--- config.mk ---
export PLATFORM = asap7
export DESIGN_NAME = imem_loader
export DESIGN_NICKNAME = d
export VERILOG_FILES = /design/src/rtl/imem_loader_pkg.sv /design/src/rtl/imem_loader_byte_pair_asm.sv /design/src/rtl/imem_loader.sv
export SDC_FILE = /design/constraint.sdc
export NUM_CORES = 1
export LEC_CHECK = 0
export BUFFER_PORTS_ARGS = -buffer_cell BUFx2_ASAP7_75t_R
export CAP_MARGIN = 20
export CORE_ASPECT_RATIO = 1.75
export CORE_MARGIN = 1.2
export CORE_UTILIZATION = 58
export CORNER = BC
export DETAILED_ROUTE_END_ITERATION = 8
export PLACE_DENSITY = 0.81
export SLEW_MARGIN = 30
export SYNTH_ARGS = -nofsm -noshare
export SYNTH_HDL_FRONTEND = slang
export SYNTH_SLANG_ARGS = --single-unit
--- constraint.sdc ---
# times in ps, capacitances in fF
create_clock -name clk -period 570 [get_ports clk]
set_clock_uncertainty 15 [all_clocks]
set_input_delay 114 -clock clk [delete_from_list [all_inputs] [get_ports clk]]
set_output_delay 114 -clock clk [all_outputs]
set_load 2 [all_outputs]
--- src/rtl/imem_loader_pkg.sv ---
// rtl/imem_loader_pkg.sv - loader FSM state encoding and byte-acceptance helper
package imem_loader_pkg;

    typedef enum logic [3:0] {
        LD_IDLE,
        LD_CNT_HI,
        LD_CNT_LO,
        LD_DATA_HI,
        LD_DATA_LO,
        LD_WRITE,
        LD_CHECK,
        LD_DONE,
        LD_ERROR
    } ld_state_e;

    // States in which the loader presents rx_ready and consumes one byte per transfer.
    function automatic logic accepts_byte(input ld_state_e s);
        return (s == LD_CNT_HI) || (s == LD_CNT_LO) || (s == LD_DATA_HI) ||
               (s == LD_DATA_LO) || (s == LD_CHECK);
    endfunction

endpackage

--- src/rtl/imem_loader_byte_pair_asm.sv ---
// rtl/imem_loader_byte_pair_asm.sv - captures the high byte and presents {hi, current byte} as a word
module imem_loader_byte_pair_asm (
    input  logic        clk,
    input  logic        clear,
    input  logic        hi_en,
    input  logic [7:0]  byte_in,
    output logic [15:0] word_o
);

    logic [7:0] hi_q;
    logic [7:0] hi_d;

    always_comb begin
        hi_d = hi_q;
        if (hi_en) begin
            hi_d = byte_in;
        end
    end

    always_ff @(posedge clk) begin
        if (clear) begin
            hi_q <= 8'h00;
        end else begin
            hi_q <= hi_d;
        end
    end

    assign word_o = {hi_q, byte_in};

endmodule

--- src/rtl/imem_loader.sv ---
// rtl/imem_loader.sv - byte-stream program loader writing 16-bit words into instruction memory
// Optional trailing checksum byte enabled by defining LOADER_CHECKSUM_EN.
module imem_loader
    import imem_loader_pkg::*;
#(
    parameter int ADDR_W = 8
) (
    input  logic              clk,
    input  logic              clear,
    input  logic              start,
    input  logic [7:0]        rx_data,
    input  logic              rx_valid,
    output logic              rx_ready,
    output logic              im_we,
    output logic [ADDR_W-1:0] im_addr,
    output logic [15:0]       im_wdata,
    output logic              cpu_hold,
    output logic              done,
    output logic              err,
    output logic [ADDR_W:0]   word_cnt
);

    localparam logic [16:0] MAX_WORDS = 17'(1) << ADDR_W;

    ld_state_e         state_q, state_d;
    logic              rx_ready_q, rx_ready_d;
    logic              im_we_q, im_we_d;
    logic [ADDR_W-1:0] im_addr_q, im_addr_d;
    logic [15:0]       im_wdata_q, im_wdata_d;
    logic              cpu_hold_q, cpu_hold_d;
    logic              done_q, done_d;
    logic              err_q, err_d;
    logic [ADDR_W:0]   word_cnt_q, word_cnt_d;
    logic [ADDR_W:0]   n_q, n_d;
`ifdef LOADER_CHECKSUM_EN
    logic [7:0]        sum_q, sum_d;
`endif

    logic        xfer;
    logic        hi_en;
    logic [15:0] pair_word;

    assign xfer  = rx_valid & rx_ready_q;
    // The count high byte and each payload high byte share one capture register.
    assign hi_en = xfer & ((state_q == LD_CNT_HI) | (state_q == LD_DATA_HI));

    imem_loader_byte_pair_asm u_pair (
        .clk     (clk),
        .clear   (clear),
        .hi_en   (hi_en),
        .byte_in (rx_data),
        .word_o  (pair_word)
    );

    always_comb begin
        state_d    = state_q;
        im_we_d    = 1'b0;
        im_addr_d  = im_addr_q;
        im_wdata_d = im_wdata_q;
        word_cnt_d = word_cnt_q;
        n_d        = n_q;
`ifdef LOADER_CHECKSUM_EN
        sum_d      = sum_q;
`endif
        case (state_q)
            LD_IDLE, LD_DONE, LD_ERROR: begin
                if (start) begin
                    state_d    = LD_CNT_HI;
                    word_cnt_d = '0;
                    im_addr_d  = '0;
`ifdef LOADER_CHECKSUM_EN
                    sum_d      = 8'h00;
`endif
                end
            end
            LD_CNT_HI: begin
                if (xfer) state_d = LD_CNT_LO;
            end
            LD_CNT_LO: begin
                if (xfer) begin
                    if ({1'b0, pair_word} > MAX_WORDS) begin
                        state_d = LD_ERROR;
                    end else begin
                        n_d = pair_word[ADDR_W:0];
                        if (pair_word == 16'h0000) begin
`ifdef LOADER_CHECKSUM_EN
                            state_d = LD_CHECK;
`else
                            state_d = LD_DONE;
`endif
                        end else begin
                            state_d = LD_DATA_HI;
                        end
                    end
                end
            end
            LD_DATA_HI: begin
                if (xfer) begin
                    state_d = LD_DATA_LO;
`ifdef LOADER_CHECKSUM_EN
                    sum_d   = sum_q + rx_data;
`endif
                end
            end
            LD_DATA_LO: begin
                if (xfer) begin
                    state_d    = LD_WRITE;
                    im_we_d    = 1'b1;
                    im_wdata_d = pair_word;
`ifdef LOADER_CHECKSUM_EN
                    sum_d      = sum_q + rx_data;
`endif
                end
            end
            LD_WRITE: begin
                im_addr_d  = im_addr_q + 1'b1;
                word_cnt_d = word_cnt_q + 1'b1;
                if (word_cnt_d == n_q) begin
`ifdef LOADER_CHECKSUM_EN
                    state_d = LD_CHECK;
`else
                    state_d = LD_DONE;
`endif
                end else begin
                    state_d = LD_DATA_HI;
                end
            end
`ifdef LOADER_CHECKSUM_EN
            LD_CHECK: begin
                if (xfer) state_d = (rx_data == sum_q) ? LD_DONE : LD_ERROR;
            end
`endif
            default: state_d = LD_IDLE;
        endcase

        // Status outputs are registered copies of what the next state implies.
        rx_ready_d = accepts_byte(state_d);
        cpu_hold_d = (state_d != LD_IDLE) && (state_d != LD_DONE);
        done_d     = (state_d == LD_DONE);
        err_d      = (state_d == LD_ERROR);
    end

    always_ff @(posedge clk) begin
        if (clear) begin
            state_q    <= LD_IDLE;
            rx_ready_q <= 1'b0;
            im_we_q    <= 1'b0;
            im_addr_q  <= '0;
            im_wdata_q <= 16'h0000;
            cpu_hold_q <= 1'b0;
            done_q     <= 1'b0;
            err_q      <= 1'b0;
            word_cnt_q <= '0;
            n_q        <= '0;
`ifdef LOADER_CHECKSUM_EN
            sum_q      <= 8'h00;
`endif
        end else begin
            state_q    <= state_d;
            rx_ready_q <= rx_ready_d;
            im_we_q    <= im_we_d;
            im_addr_q  <= im_addr_d;
            im_wdata_q <= im_wdata_d;
            cpu_hold_q <= cpu_hold_d;
            done_q     <= done_d;
            err_q      <= err_d;
            word_cnt_q <= word_cnt_d;
            n_q        <= n_d;
`ifdef LOADER_CHECKSUM_EN
            sum_q      <= sum_d;
`endif
        end
    end

    assign rx_ready = rx_ready_q;
    assign im_we    = im_we_q;
    assign im_addr  = im_addr_q;
    assign im_wdata = im_wdata_q;
    assign cpu_hold = cpu_hold_q;
    assign done     = done_q;
    assign err      = err_q;
    assign word_cnt = word_cnt_q;

endmodule

# Word level (Yosys, flattened, before mapping)
# Index checks and enable logic that the tools add are counted.
[classes]
add_sub_neg = 2
order_cmp = 1
eq_ne = 17
muxes = 14
bitwise_logic = 5
n_reduce_logical = 14
[ops]
columns = ["op", "count"]
rows = [
  ["equality test 4 x 3 -> 1 bit (second input constant)", 6],
  ["two-way mux 4 bit", 6],
  ["case mux 4 bit (6 select lines)", 1],
  ["case mux 9 bit (2 select lines)", 1],
  ["equality test 4 x 2 -> 1 bit (second input constant)", 4],
  ["greater-than comparator 16 x 9 -> 1 bit (second input constant)", 1],
  ["logical NOT 16 bit", 1],
  ["case mux 8 bit (2 select lines)", 1],
  ["adder 9 x 1 -> 9 bit (second input constant)", 1],
  ["equality test 9 bit", 1],
  ["two-way mux 9 bit", 1],
  ["adder 8 x 1 -> 8 bit (second input constant)", 1],
  ["equality test 4 x 1 -> 1 bit (second input constant)", 2],
  ["equality test 4 bit (second input constant)", 2],
  ["two-way mux 8 bit", 1],
  ["two-way mux 3 bit", 2],
  ["logical NOT 4 bit", 1],
  ["logical OR 1 bit", 4],
  ["!= test 4 x 3 -> 1 bit (second input constant)", 1],
  ["AND reduction 2 bit", 2],
  ["nonzero test 4 bit", 1],
  ["AND reduction 3 bit", 1],
  ["OR reduction 3 bit", 1],
  ["bitwise AND 1 bit", 2],
  ["7 further kinds", 8],
]
[word_totals]
reg_bits = 59
input_bits = 12
out_inout_bits = 38
wordCells = 64

# Logic depth before layout (Yosys ltp)
# Gate-level depths: netlist of run 1.
[depth]
depth_word = 10
ltp_mapped = 9
mapped_depth_nobuf = 6

# Modules after synthesis
# From an unflattened synthesis of run 1, not the netlist that was laid out.
[unflattened]
cells_unflattened = 361
area_unflattened_um2 = 46.160
[by_module_without_submodules]
columns = ["module", "n_inst", "cells_per_inst", "area_each_um2", "seq_area_each_um2"]
rows = [
  ["imem_loader", 1, 311, 40.168, 14.580],
  ["imem_loader_byte_pair_asm", 1, 50, 5.992, 2.333],
]

# Worst setup path before layout of run 1
# Ideal clock, no wire load.
[synth_timing]
kind = "input-to-reg"
startpoint = "input rx_data[4]"
endpoint = "register n_q[4]"
setup_time_ps = 15.2
t_arrival_ps = 249.7
slack_ps = 290.1
stages = 7
n_path_buf = 1
path_cell_list = "OR4x1 OAI21x1 AND2x2 NAND2x1 BUFx3 NAND2x1 OA211x2"
[synth_via]
elab_chain_len = 3
[synth_lines]
columns = ["element", "line_no", "text"]
rows = [
  ["from (decl)", "imem_loader.sv:11", "input logic [7:0] rx_data,"],
  ["greater-than comparator 16 x 9 -> 1 bit", "imem_loader.sv:81", "if ({1'b0, pair_word} > MAX_WORDS) begin"],
  ["NOT 1 bit (no line)", "n/a", ""],
  ["AND reduction 3 bit (no line)", "n/a", ""],
  ["to (signal assigned)", "imem_loader.sv:168", "n_q <= n_d;"],
  ["to (decl)", "imem_loader.sv:34", "logic [ADDR_W:0] n_q, n_d;"],
]
# Several ways; a longest one is shown, not always the timed one.
# A chain may end at the register's enable or synchronous reset.

==> metrics.md, run 1 <==
| Metric | Value |
|---|---|
| Resize count post-CTS | `0` |
| Final GP Congestion | `0.534` |
| Routed wire length on M3 | `444 µm` |
| Root Driver | `BUFx4` |
| Mapped cell area | `44.7 µm²` |
| Dominant synthesized flop cell | `DFFHQNx1` |
| CTS Hold Buffers Added | `0` |
| Die Height | `14.0 µm` |
| TritonCTS Buffers | `9` |
| Critical Path Fanout Max | `12` |
| Hold slack | `34.3 ps` |
| Fin util | `67.5%` |
| Setup TNS | `0 ps` |
| CP max-delay cell | `DFFHQNx1` |
| Layout fillers | `436` |
| Initial core utilization | `59.8%` |
| Area of the multi-input gates | `23.7 µm²` |
| Comb power frac | `7.9%` |
| Max frequency | `3.37 GHz` |
| Finished Layout Cells | `474` |
| Asr flop ratio synth | `0%` |
| Reg power frac | `52.3%` |
| Psw | `72.0 µW` |
| Syn nets | `361` |
| Worst Path Class, Setup | `register to primary output` |
| Tmin final | `297 ps` |
| Die area | `127 µm²` |
| Critical Path End Type | `primary output` |
| Largest net degree at the start of global routing | `44` |
| CP arrival | `168 ps` |
| Setup violators final | `0` |
| I/O Buffers | `49` |
| First-pass GRT wire length | `1320 µm` |
| Wire per inst | `1.72 µm` |
| Sw Ratio | `23.7%` |
| Critical path cell sequence | `INVx1 -> BUFx2` |
| Diodes inserted | `0` |
| Clock-pin slew on the worst setup and hold paths | `15 ps` |
| Synth cell types | `37` |
| Worst-Margin Slew | `185 ps` |
| Max Slew Vio Count | `0` |
| # Max-Cap Violations | `0` |
| Clock Tree Buf Depth | `2` |
| Die X | `9.04 µm` |
| Ports | `50` |
| HPWL after DPL | `613 µm` |
| Row cnt | `42` |
| Register Area | `16.9 µm²` |
| Max-slew headroom | `42.3%` |
| Part of the power in the clock network | `39.8%` |
| LEAKAGE | `0.0325 µW` |
| Layout cell share with drive strength beyond 1 | `39.2%` |
| Final Hold Vio Count | `0` |
| Detail Route Antenna Nets | `0` |
| Hold Path Class | `register to register` |
| DR vias/cell | `6.66` |
| CTS tree | `built` |
| Grt total ovfl | `0` |
| Register area share after synthesis | `37.8%` |
| DR pass1 iterations | `4` |
| PD cells | `6020 nW/µm²` |
| Area Growth Syn to Fin | `12.8%` |
| WP data required | `441 ps` |
| Initial drt markers | `31` |
| Detailed Route WL | `815 µm` |
| Synth Warn # | `1` |
| Worst Path Buf+Inv | `2` |
| Top delay family on crit path | `flip-flops` |
| Synth Register Bits | `58` |
| VDD IR max | `0.00133 V` |
| Total core area | `74.7 µm²` |
| Status | `finished clean` |
| Cell Int Power | `232 µW` |
| M2 WL | `285 µm` |
| CP max stage delay | `64 ps` |
| Post-Syn Area per Cell | `0.128 µm²` |
| Syn Inst Count | `349` |
| M4 routed WL | `58 µm` |
| Final #Nets | `397` |
| Remaining DRCs | `0` |
| GRT Util Overall | `8.30%` |
| # Post-CTS Setup Buffers | `0` |
| H-tree Lvls | `3` |
| Clock sink total | `58` |
| Worst setup SP type | `register` |
| Period utilization | `52.0%` |
| Clk Latency, worst-skew pair | `46 ps` |
| RSZ-0062 raised after global routing | `no` |
| Placed Instances | `458` |
| Via count | `3158` |
| Number of global-route vias before repair | `3016` |
[logic make-up after synthesis]
| kind of cell | count (synthesis) | share of synthesized area, % |
|---|---|---|
| xor gates and xnor gates | 15 | 5.38 |
| and+or+nand+nor | 116 | 25.2 |
| buffers and inverters | 72 | 9.20 |
| DFF | 58 | 37.8 |
| AOI/OAI and AO/OA | 88 | 22.4 |
[layout by cell type, fill, tap and decap left out, types with 2 or more instances in the layout]
cell      instances
AND3x1            5
AOI21x1           9
INVx1            46
NOR2x1            8
OR5x1             2
OR2x2             4
AO221x1           2
OR4x1            10
OA21x2            8
AND2x2           16
AO21x1           15
NOR3x1            3
BUFx4             9
XOR2x2            3
BUFx2            52
BUFx4f            2
DFFHQNx1         58
OAI21x1           9
XNOR2x2          12
INVx3             2
AO32x1            4
OA211x2          37
OR3x1            14
AND5x1            4
AND4x1            4
NAND2x1          41
[metal layers]
metal  global-route usage [%]  share of wire [%]  vias up
M7                          0                  0        -
M6                          0                  0        0
M5                       3.33                3.3        0
M4                       3.00                7.1       35
M3                       18.4                 54      134
M2                       15.4                 35     1723
M1                          -                  -     1266
[through the flow]
stage	setup slack [ps]	power (µW)	area [µm²]
2_1_floorplan	290	183	44.7
3_3_place_gp	252	188	48.7
3_5_place_dp	250	188	48.7
4_1_cts	273	304	50.4
5_1_grt	264	310	50.4
6_report	273	304	50.4
[final timing paths]
check                                  end  slack, ps  depth (start not counted)  startpoint
worst min-delay path            im_addr[4]         34                          2  im_addr[4]
worst max-delay path                   err        273                          2  state_q[3]
worst max register to register  im_addr[5]        285                          6  state_q[2]
worst min register to register  im_addr[4]         34                          2  im_addr[4]
[synth_stat cells (2+ instances only)]
master	n	area, µm²
AND2x2	16	1.40
AND3x1	5	0.437
AND4x1	4	0.408
AND5x1	4	0.467
AO21x1	15	1.31
AO221x1	2	0.292
AO32x1	4	0.467
AOI21x1	9	1.05
BUFx2	15	1.09
BUFx3	7	0.612
DFFHQNx1	58	16.9
INVx1	46	2.01
NAND2x1	41	3.59
NOR2x1	8	0.700
NOR3x1	3	0.481
OA211x2	37	4.32
OA21x2	8	0.816
OAI21x1	9	1.05
OR2x2	4	0.350
OR3x1	14	1.22
OR4x1	10	1.02
OR5x1	2	0.233
XNOR2x2	12	1.92
XOR2x2	3	0.481
[power by group through the flow]
stage | clock network (µW) | logic (µW) | registers, µW
2_1_floorplan | 0 | 20.7 | 163
3_5_place_dp | 0 | 23.8 | 164
3_3_place_gp | 0 | 23.6 | 164
6_report | 121 | 23.9 | 159
5_1_grt | 126 | 25.1 | 159
4_1_cts | 121 | 23.9 | 159
[registers in the layout, summed over array words and instances (netlist names)]
register,cells
rx_ready,1
u_pair.hi_q,8
done,1
cpu_hold,1
im_addr,8
im_we,1
state_q,4
n_q,9
word_cnt,9
im_wdata,16
[area by class of cell]
class                   instances  area share [%]
repair buffers                 49            7.09
multi-input cells             219            46.9
well taps                      84            4.86
inverters                      48            4.25
flip-flops and latches         58            33.5
clock buffers                  15            3.18
clock inverters                 1           0.145
[worst reg2reg max path, delay by kind of cell (launching register included)]
kind,cells,stage delay [ps]
AND/OR/NAND/NOR,1,69
buffers and inverters,2,52
flip-flops,1,61
AO/OA/AOI/OAI,3,85
(Power assumes the default switching activity.)
==> run 2: changes to the inputs <==
- clock period: 570 -> 290 ps (I/O delays scaled with it)
==> metrics.md, run 2 (synthesis gave the netlist of run 1 again) <==
| Metric | Value |
|---|---|
| Status | `finished clean (unchanged)` |
| Detail Route Antenna Nets | `0 (unchanged)` |
| Wire per inst | `1.75 µm (was 1.72 µm)` |
| Max reg flops | `16 (unchanged)` |
| Worst setup margin | `44.4 ps (was 273 ps)` |
| Max Slew Vio Count | `0 (unchanged)` |
| Leading cell types in the layout, fill and taps excluded | `DFFHQNx1 (58), BUFx2 (50), INVx1 (46) (was DFFHQNx1 (58), BUFx2 (52), INVx1 (46))` |
| # Max-Cap Violations | `0 (unchanged)` |
| Number of global-route vias before repair | `2988 (was 3016)` |
| Hold path endpoint | `im_wdata[0] (was im_addr[4])` |
| Grt total ovfl | `0 (unchanged)` |
| Max frequency | `4.07 GHz` |
| Via count | `3199 (was 3158)` |
| FF-to-FF Start | `word_cnt[1] (was state_q[2])` |
| Detailed Route WL | `837 µm (was 815 µm)` |
| H-tree Lvls | `3 (unchanged)` |
| Root Driver | `BUFx4 (unchanged)` |
| Hold path startpoint | `rx_data[0] (was im_addr[4])` |
| Critical Path Fanout Max | `9 (was 12)` |
| Minimum setup slack among reg-to-reg paths | `44 ps (was 285 ps)` |
| CTS tree | `built (unchanged)` |
| Worst Path Class, Setup | `register to register (was register to primary output)` |
| Worst-Margin Slew | `101 ps (was 185 ps)` |
| Placed Instances | `463 (was 458)` |
| Resize count post-CTS | `0 (unchanged)` |
| First-pass GRT wire length | `1380 µm (was 1320 µm)` |
| RSZ-0062 raised after global routing | `no (unchanged)` |
| Die Height | `14.0 µm (unchanged)` |
| DR vias/cell | `6.68 (was 6.66)` |
| Die area | `127 µm² (unchanged)` |
| VDD IR max | `0.00346 V (was 0.00133 V)` |
| Hold depth | `2 (unchanged)` |
| Final #Nets | `402 (was 397)` |
| Max-slew headroom | `68.4% (was 42.3%)` |
| Area Growth Syn to Fin | `15.5% (was 12.8%)` |
| Most common cell after layout, fill and taps aside | `DFFHQNx1 (unchanged)` |
| # Post-CTS Setup Buffers | `0 (unchanged)` |
| Setup TNS | `0 ps (unchanged)` |
| TritonCTS Buffers | `9 (unchanged)` |
| Critical Path End Type | `register (was primary output)` |
| Period utilization | `84.7%` |
| Layout fillers | `391 (was 436)` |
| Clock-pin slew on the worst setup and hold paths | `16 ps (was 15 ps)` |
| M2 WL | `294 µm (was 285 µm)` |
| Clock sink total | `58 (unchanged)` |
| I/O Buffers | `49 (unchanged)` |
| Row cnt | `42 (unchanged)` |
| Clk Latency, worst-skew pair | `46 ps (about the same)` |
| Fin util | `69.1% (was 67.5%)` |
| GRT Util Overall | `8.57% (was 8.30%)` |
| Hold Path Class | `input pin to register (was register to register)` |
| R2R Path End | `done (was im_addr[5])` |
| Total core area | `74.7 µm² (unchanged)` |
| CTS Hold Buffers Added | `0 (unchanged)` |
| Diodes inserted | `0 (unchanged)` |
| Initial core utilization | `59.8% (unchanged)` |
| Place WS | `42.2 ps (was 250 ps)` |
| DR pass1 iterations | `4 (unchanged)` |
| M4 routed WL | `59 µm (was 58 µm)` |
| R2R depth | `6 (unchanged)` |
| Die X | `9.04 µm (unchanged)` |
| Setup violators final | `0 (unchanged)` |
| Routed wire length on M3 | `452 µm (was 444 µm)` |
| Ports | `50 (unchanged)` |
| LEAKAGE | `0.0340 µW (was 0.0325 µW)` |
| Remaining DRCs | `0 (unchanged)` |
| Final Hold Vio Count | `0 (unchanged)` |
| PD cells | `13400 nW/µm² (was 6020 nW/µm²)` |
| Layout cell share with drive strength beyond 1 | `40.0% (was 39.2%)` |
| Finished Layout Cells | `479 (was 474)` |
| Hold slack | `20.0 ps (was 34.3 ps)` |
| Initial drt markers | `59 (was 31)` |
| Largest net degree at the start of global routing | `44 (unchanged)` |
| HPWL after DPL | `619 µm (was 613 µm)` |
| WP data required | `313 ps (was 441 ps)` |
| Final GP Congestion | `0.541 (was 0.534)` |
| Tmin final | `246 ps` |
| CP arrival | `269 ps (was 168 ps)` |
| Worst setup SP type | `register (unchanged)` |
| Clock Tree Buf Depth | `2 (unchanged)` |
## run 2: changes by cell type in the layout (fill, tap and decap cells not counted), sizes merged
cell	change
BUF	+5
## run 2: where the power goes
part           internal [µW]  total, µW  switching [µW]
Sequential               307        312            5.39
Combinational           20.6       47.3            26.7
Clock                    218        334             116
Total                    545        693             148
## run 2: final cells by class
cell class,instances,area [µm²],area share (%)
well taps,84,2.45,4.75
clock buffers,15,2.36,4.58
repair buffers,54,4.01,7.77
multi-input cells,219,23.7,45.8
flip-flops and latches,58,16.9,32.8
clock inverters,1,0.0729,0.141
inverters,48,2.14,4.15
## run 2: per-stage QoR
step / total power [µW] / area (µm²)
after floorplan: 361 / 44.7
after global placement: 369 / 49.2
after detailed placement: 369 / 49.2
after CTS: 694 / 51.6
after global routing: 706 / 51.6
final: 693 / 51.6
## run 2: per-layer routing
layer | global-route usage [%] | up-vias | part of all wire, %
M3 | 18.4 | 158 | 54
M2 | 16.4 | 1730 | 35
M4 | 3.36 | 35 | 7.0
M7 | 0 | - | 0
M1 | - | 1276 | -
M6 | 0 | 0 | 0
M5 | 3.46 | 0 | 3.7
## run 2: worst max-delay path by stage
| stage | endpoint | cells past startpoint | from | slack [ps] |
|---|---|---|---|---|
| floorplan | done | 7 | word_cnt[2] | 59 |
| global placement | done | 6 | word_cnt[1] | 45 |
| detailed placement | done | 6 | word_cnt[1] | 42 |
| CTS | done | 6 | word_cnt[1] | 45 |
| global route | done | 6 | word_cnt[1] | 39 |
| finish | done | 6 | word_cnt[1] | 44 |
## run 2: worst max-delay path, cell delays in order, from the launching register on
cell and delay [ps]:
DFFHQNx1 60, OR5x1 53, XNOR2x2 25, OA21x2 16
AND5x2 30, OR2x6 19, AND3x4 18
==> run 3: changes to the inputs <==
- clock period: 290 -> 260 ps (I/O delays scaled with it)
==> metrics.md, run 3 (synthesis gave the netlist of run 1 again) <==
| Metric | Value |
|---|---|
| Clk Latency, worst-skew pair | `46 ps (about the same)` |
| Setup TNS | `0 ps (unchanged)` |
| Clock-pin slew on the worst setup and hold paths | `16 ps (about the same)` |
| Status | `finished clean (unchanged)` |
| Number of global-route vias before repair | `3099 (was 2988)` |
| Area Growth Syn to Fin | `15.3% (was 15.5%)` |
| Remaining DRCs | `0 (unchanged)` |
| Tmin final | `236 ps` |
| Ports | `50 (unchanged)` |
| Clock sink total | `58 (unchanged)` |
| Final GP Congestion | `0.536 (was 0.541)` |
| RSZ-0062 raised after global routing | `no (unchanged)` |
| Leading cell types in the layout, fill and taps excluded | `DFFHQNx1 (58), BUFx2 (49), INVx1 (46) (was DFFHQNx1 (58), BUFx2 (50), INVx1 (46))` |
| Finished Layout Cells | `485 (was 479)` |
| Final Hold Vio Count | `0 (unchanged)` |
| Placed Instances | `469 (was 463)` |
| Fin util | `69.0% (was 69.1%)` |
| Final Power | `689 µW (was 693 µW)` |
| Final #Nets | `408 (was 402)` |
| Wire per inst | `1.78 µm (was 1.75 µm)` |
| Critical Path Fanout Max | `12 (was 9)` |
| Worst setup margin | `24.5 ps (was 44.4 ps)` |
| CP arrival | `169 ps (was 269 ps)` |
| Max Slew Vio Count | `0 (unchanged)` |
| HPWL after DPL | `640 µm (was 619 µm)` |
| CTS Hold Buffers Added | `0 (unchanged)` |
| Die Height | `14.0 µm (unchanged)` |
| Initial drt markers | `36 (was 59)` |
| Total core area | `74.7 µm² (unchanged)` |
| Resize count post-CTS | `0 (unchanged)` |
| Place WS | `21.7 ps (was 42.2 ps)` |
| WP data required | `193 ps (was 313 ps)` |
| VDD IR max | `0.00398 V (was 0.00346 V)` |
| Max frequency | `4.25 GHz` |
| Diodes inserted | `0 (unchanged)` |
| Worst setup SP type | `register (unchanged)` |
| Setup violators final | `0 (unchanged)` |
| Max-slew headroom | `66.9% (was 68.4%)` |
| PD cells | `13400 nW/µm² (about the same)` |
| Worst-Margin Slew | `106 ps (was 101 ps)` |
| H-tree Lvls | `3 (unchanged)` |
| Period utilization | `90.6%` |
| I/O Buffers | `49 (unchanged)` |
| Row cnt | `42 (unchanged)` |
| Largest net degree at the start of global routing | `44 (unchanged)` |
| DR vias/cell | `6.83 (was 6.68)` |
| Detailed Route WL | `861 µm (was 837 µm)` |
| Max reg flops | `16 (unchanged)` |
| GRT Util Overall | `8.62% (was 8.57%)` |
| # Max-Cap Violations | `0 (unchanged)` |
| Detail Route Antenna Nets | `0 (unchanged)` |
| Initial core utilization | `59.8% (unchanged)` |
| First-pass GRT wire length | `1370 µm (was 1380 µm)` |
| Via count | `3313 (was 3199)` |
| Worst Path Class, Setup | `register to primary output (was register to register)` |
| Critical Path End Type | `primary output (was register)` |
| TritonCTS Buffers | `9 (unchanged)` |
| Root Driver | `BUFx4 (unchanged)` |
| CTS tree | `built (unchanged)` |
| Die area | `127 µm² (unchanged)` |
| Clock Tree Buf Depth | `2 (unchanged)` |
| LEAKAGE | `0.0341 µW (was 0.0340 µW)` |
| Die X | `9.04 µm (unchanged)` |
| Grt total ovfl | `0 (unchanged)` |
| DR pass1 iterations | `4 (unchanged)` |
| Layout cell share with drive strength beyond 1 | `40.9% (was 40.0%)` |
| Most common cell after layout, fill and taps aside | `DFFHQNx1 (unchanged)` |
| Hold Path Class | `input pin to register (unchanged)` |
| # Post-CTS Setup Buffers | `0 (unchanged)` |
## run 3: stage by stage
stage               hold WS, ps  area, µm²
finish                     13.8       51.5
global route               11.3       51.5
CTS                        12.6       51.5
detailed placement         34.0       49.7
global placement           32.9       49.7
floorplan                  31.7       44.7
## run 3: worst max-delay path: stages (launching register included)
cell and delay [ps]:
DFFHQNx1 65, INVx1 33, BUFx2 25
## run 3: power by group
group / internal (µW) / switching (µW) / total (µW)
clock: 146 / 141 / 287
combinational: 24.4 / 31.4 / 55.8
sequential: 342 / 5.34 / 347
## run 3: final cells by class
cell class | instances | area, µm²
clock buffer | 11 | 1.39
clock inverter | 5 | 0.423
fill | 425 | 23.2
inverter | 48 | 2.14
multi-input combinational | 219 | 23.7
sequential | 58 | 16.9
tap | 84 | 2.45
timing repair buffer | 60 | 4.53
## run 3: worst paths after layout
kind	slack (ps)	to	from	cells past startpoint
worst min register to register	35	im_addr[6]	im_addr[6]	2
worst max-delay path	24	err	state_q[3]	2
worst max register to register	28	done	state_q[2]	6
worst min-delay path	14	n_q[0]	rx_data[0]	2
## run 3: routing by layer
layer | GRT usage, % | routed length [µm] | up-vias
M1 | - | - | 1288
M2 | 15.6 | 280 | 1801
M3 | 19.3 | 475 | 185
M4 | 3.03 | 76 | 39
M5 | 3.72 | 30 | 0
M6 | 0 | 0 | 0
M7 | 0 | 0 | -
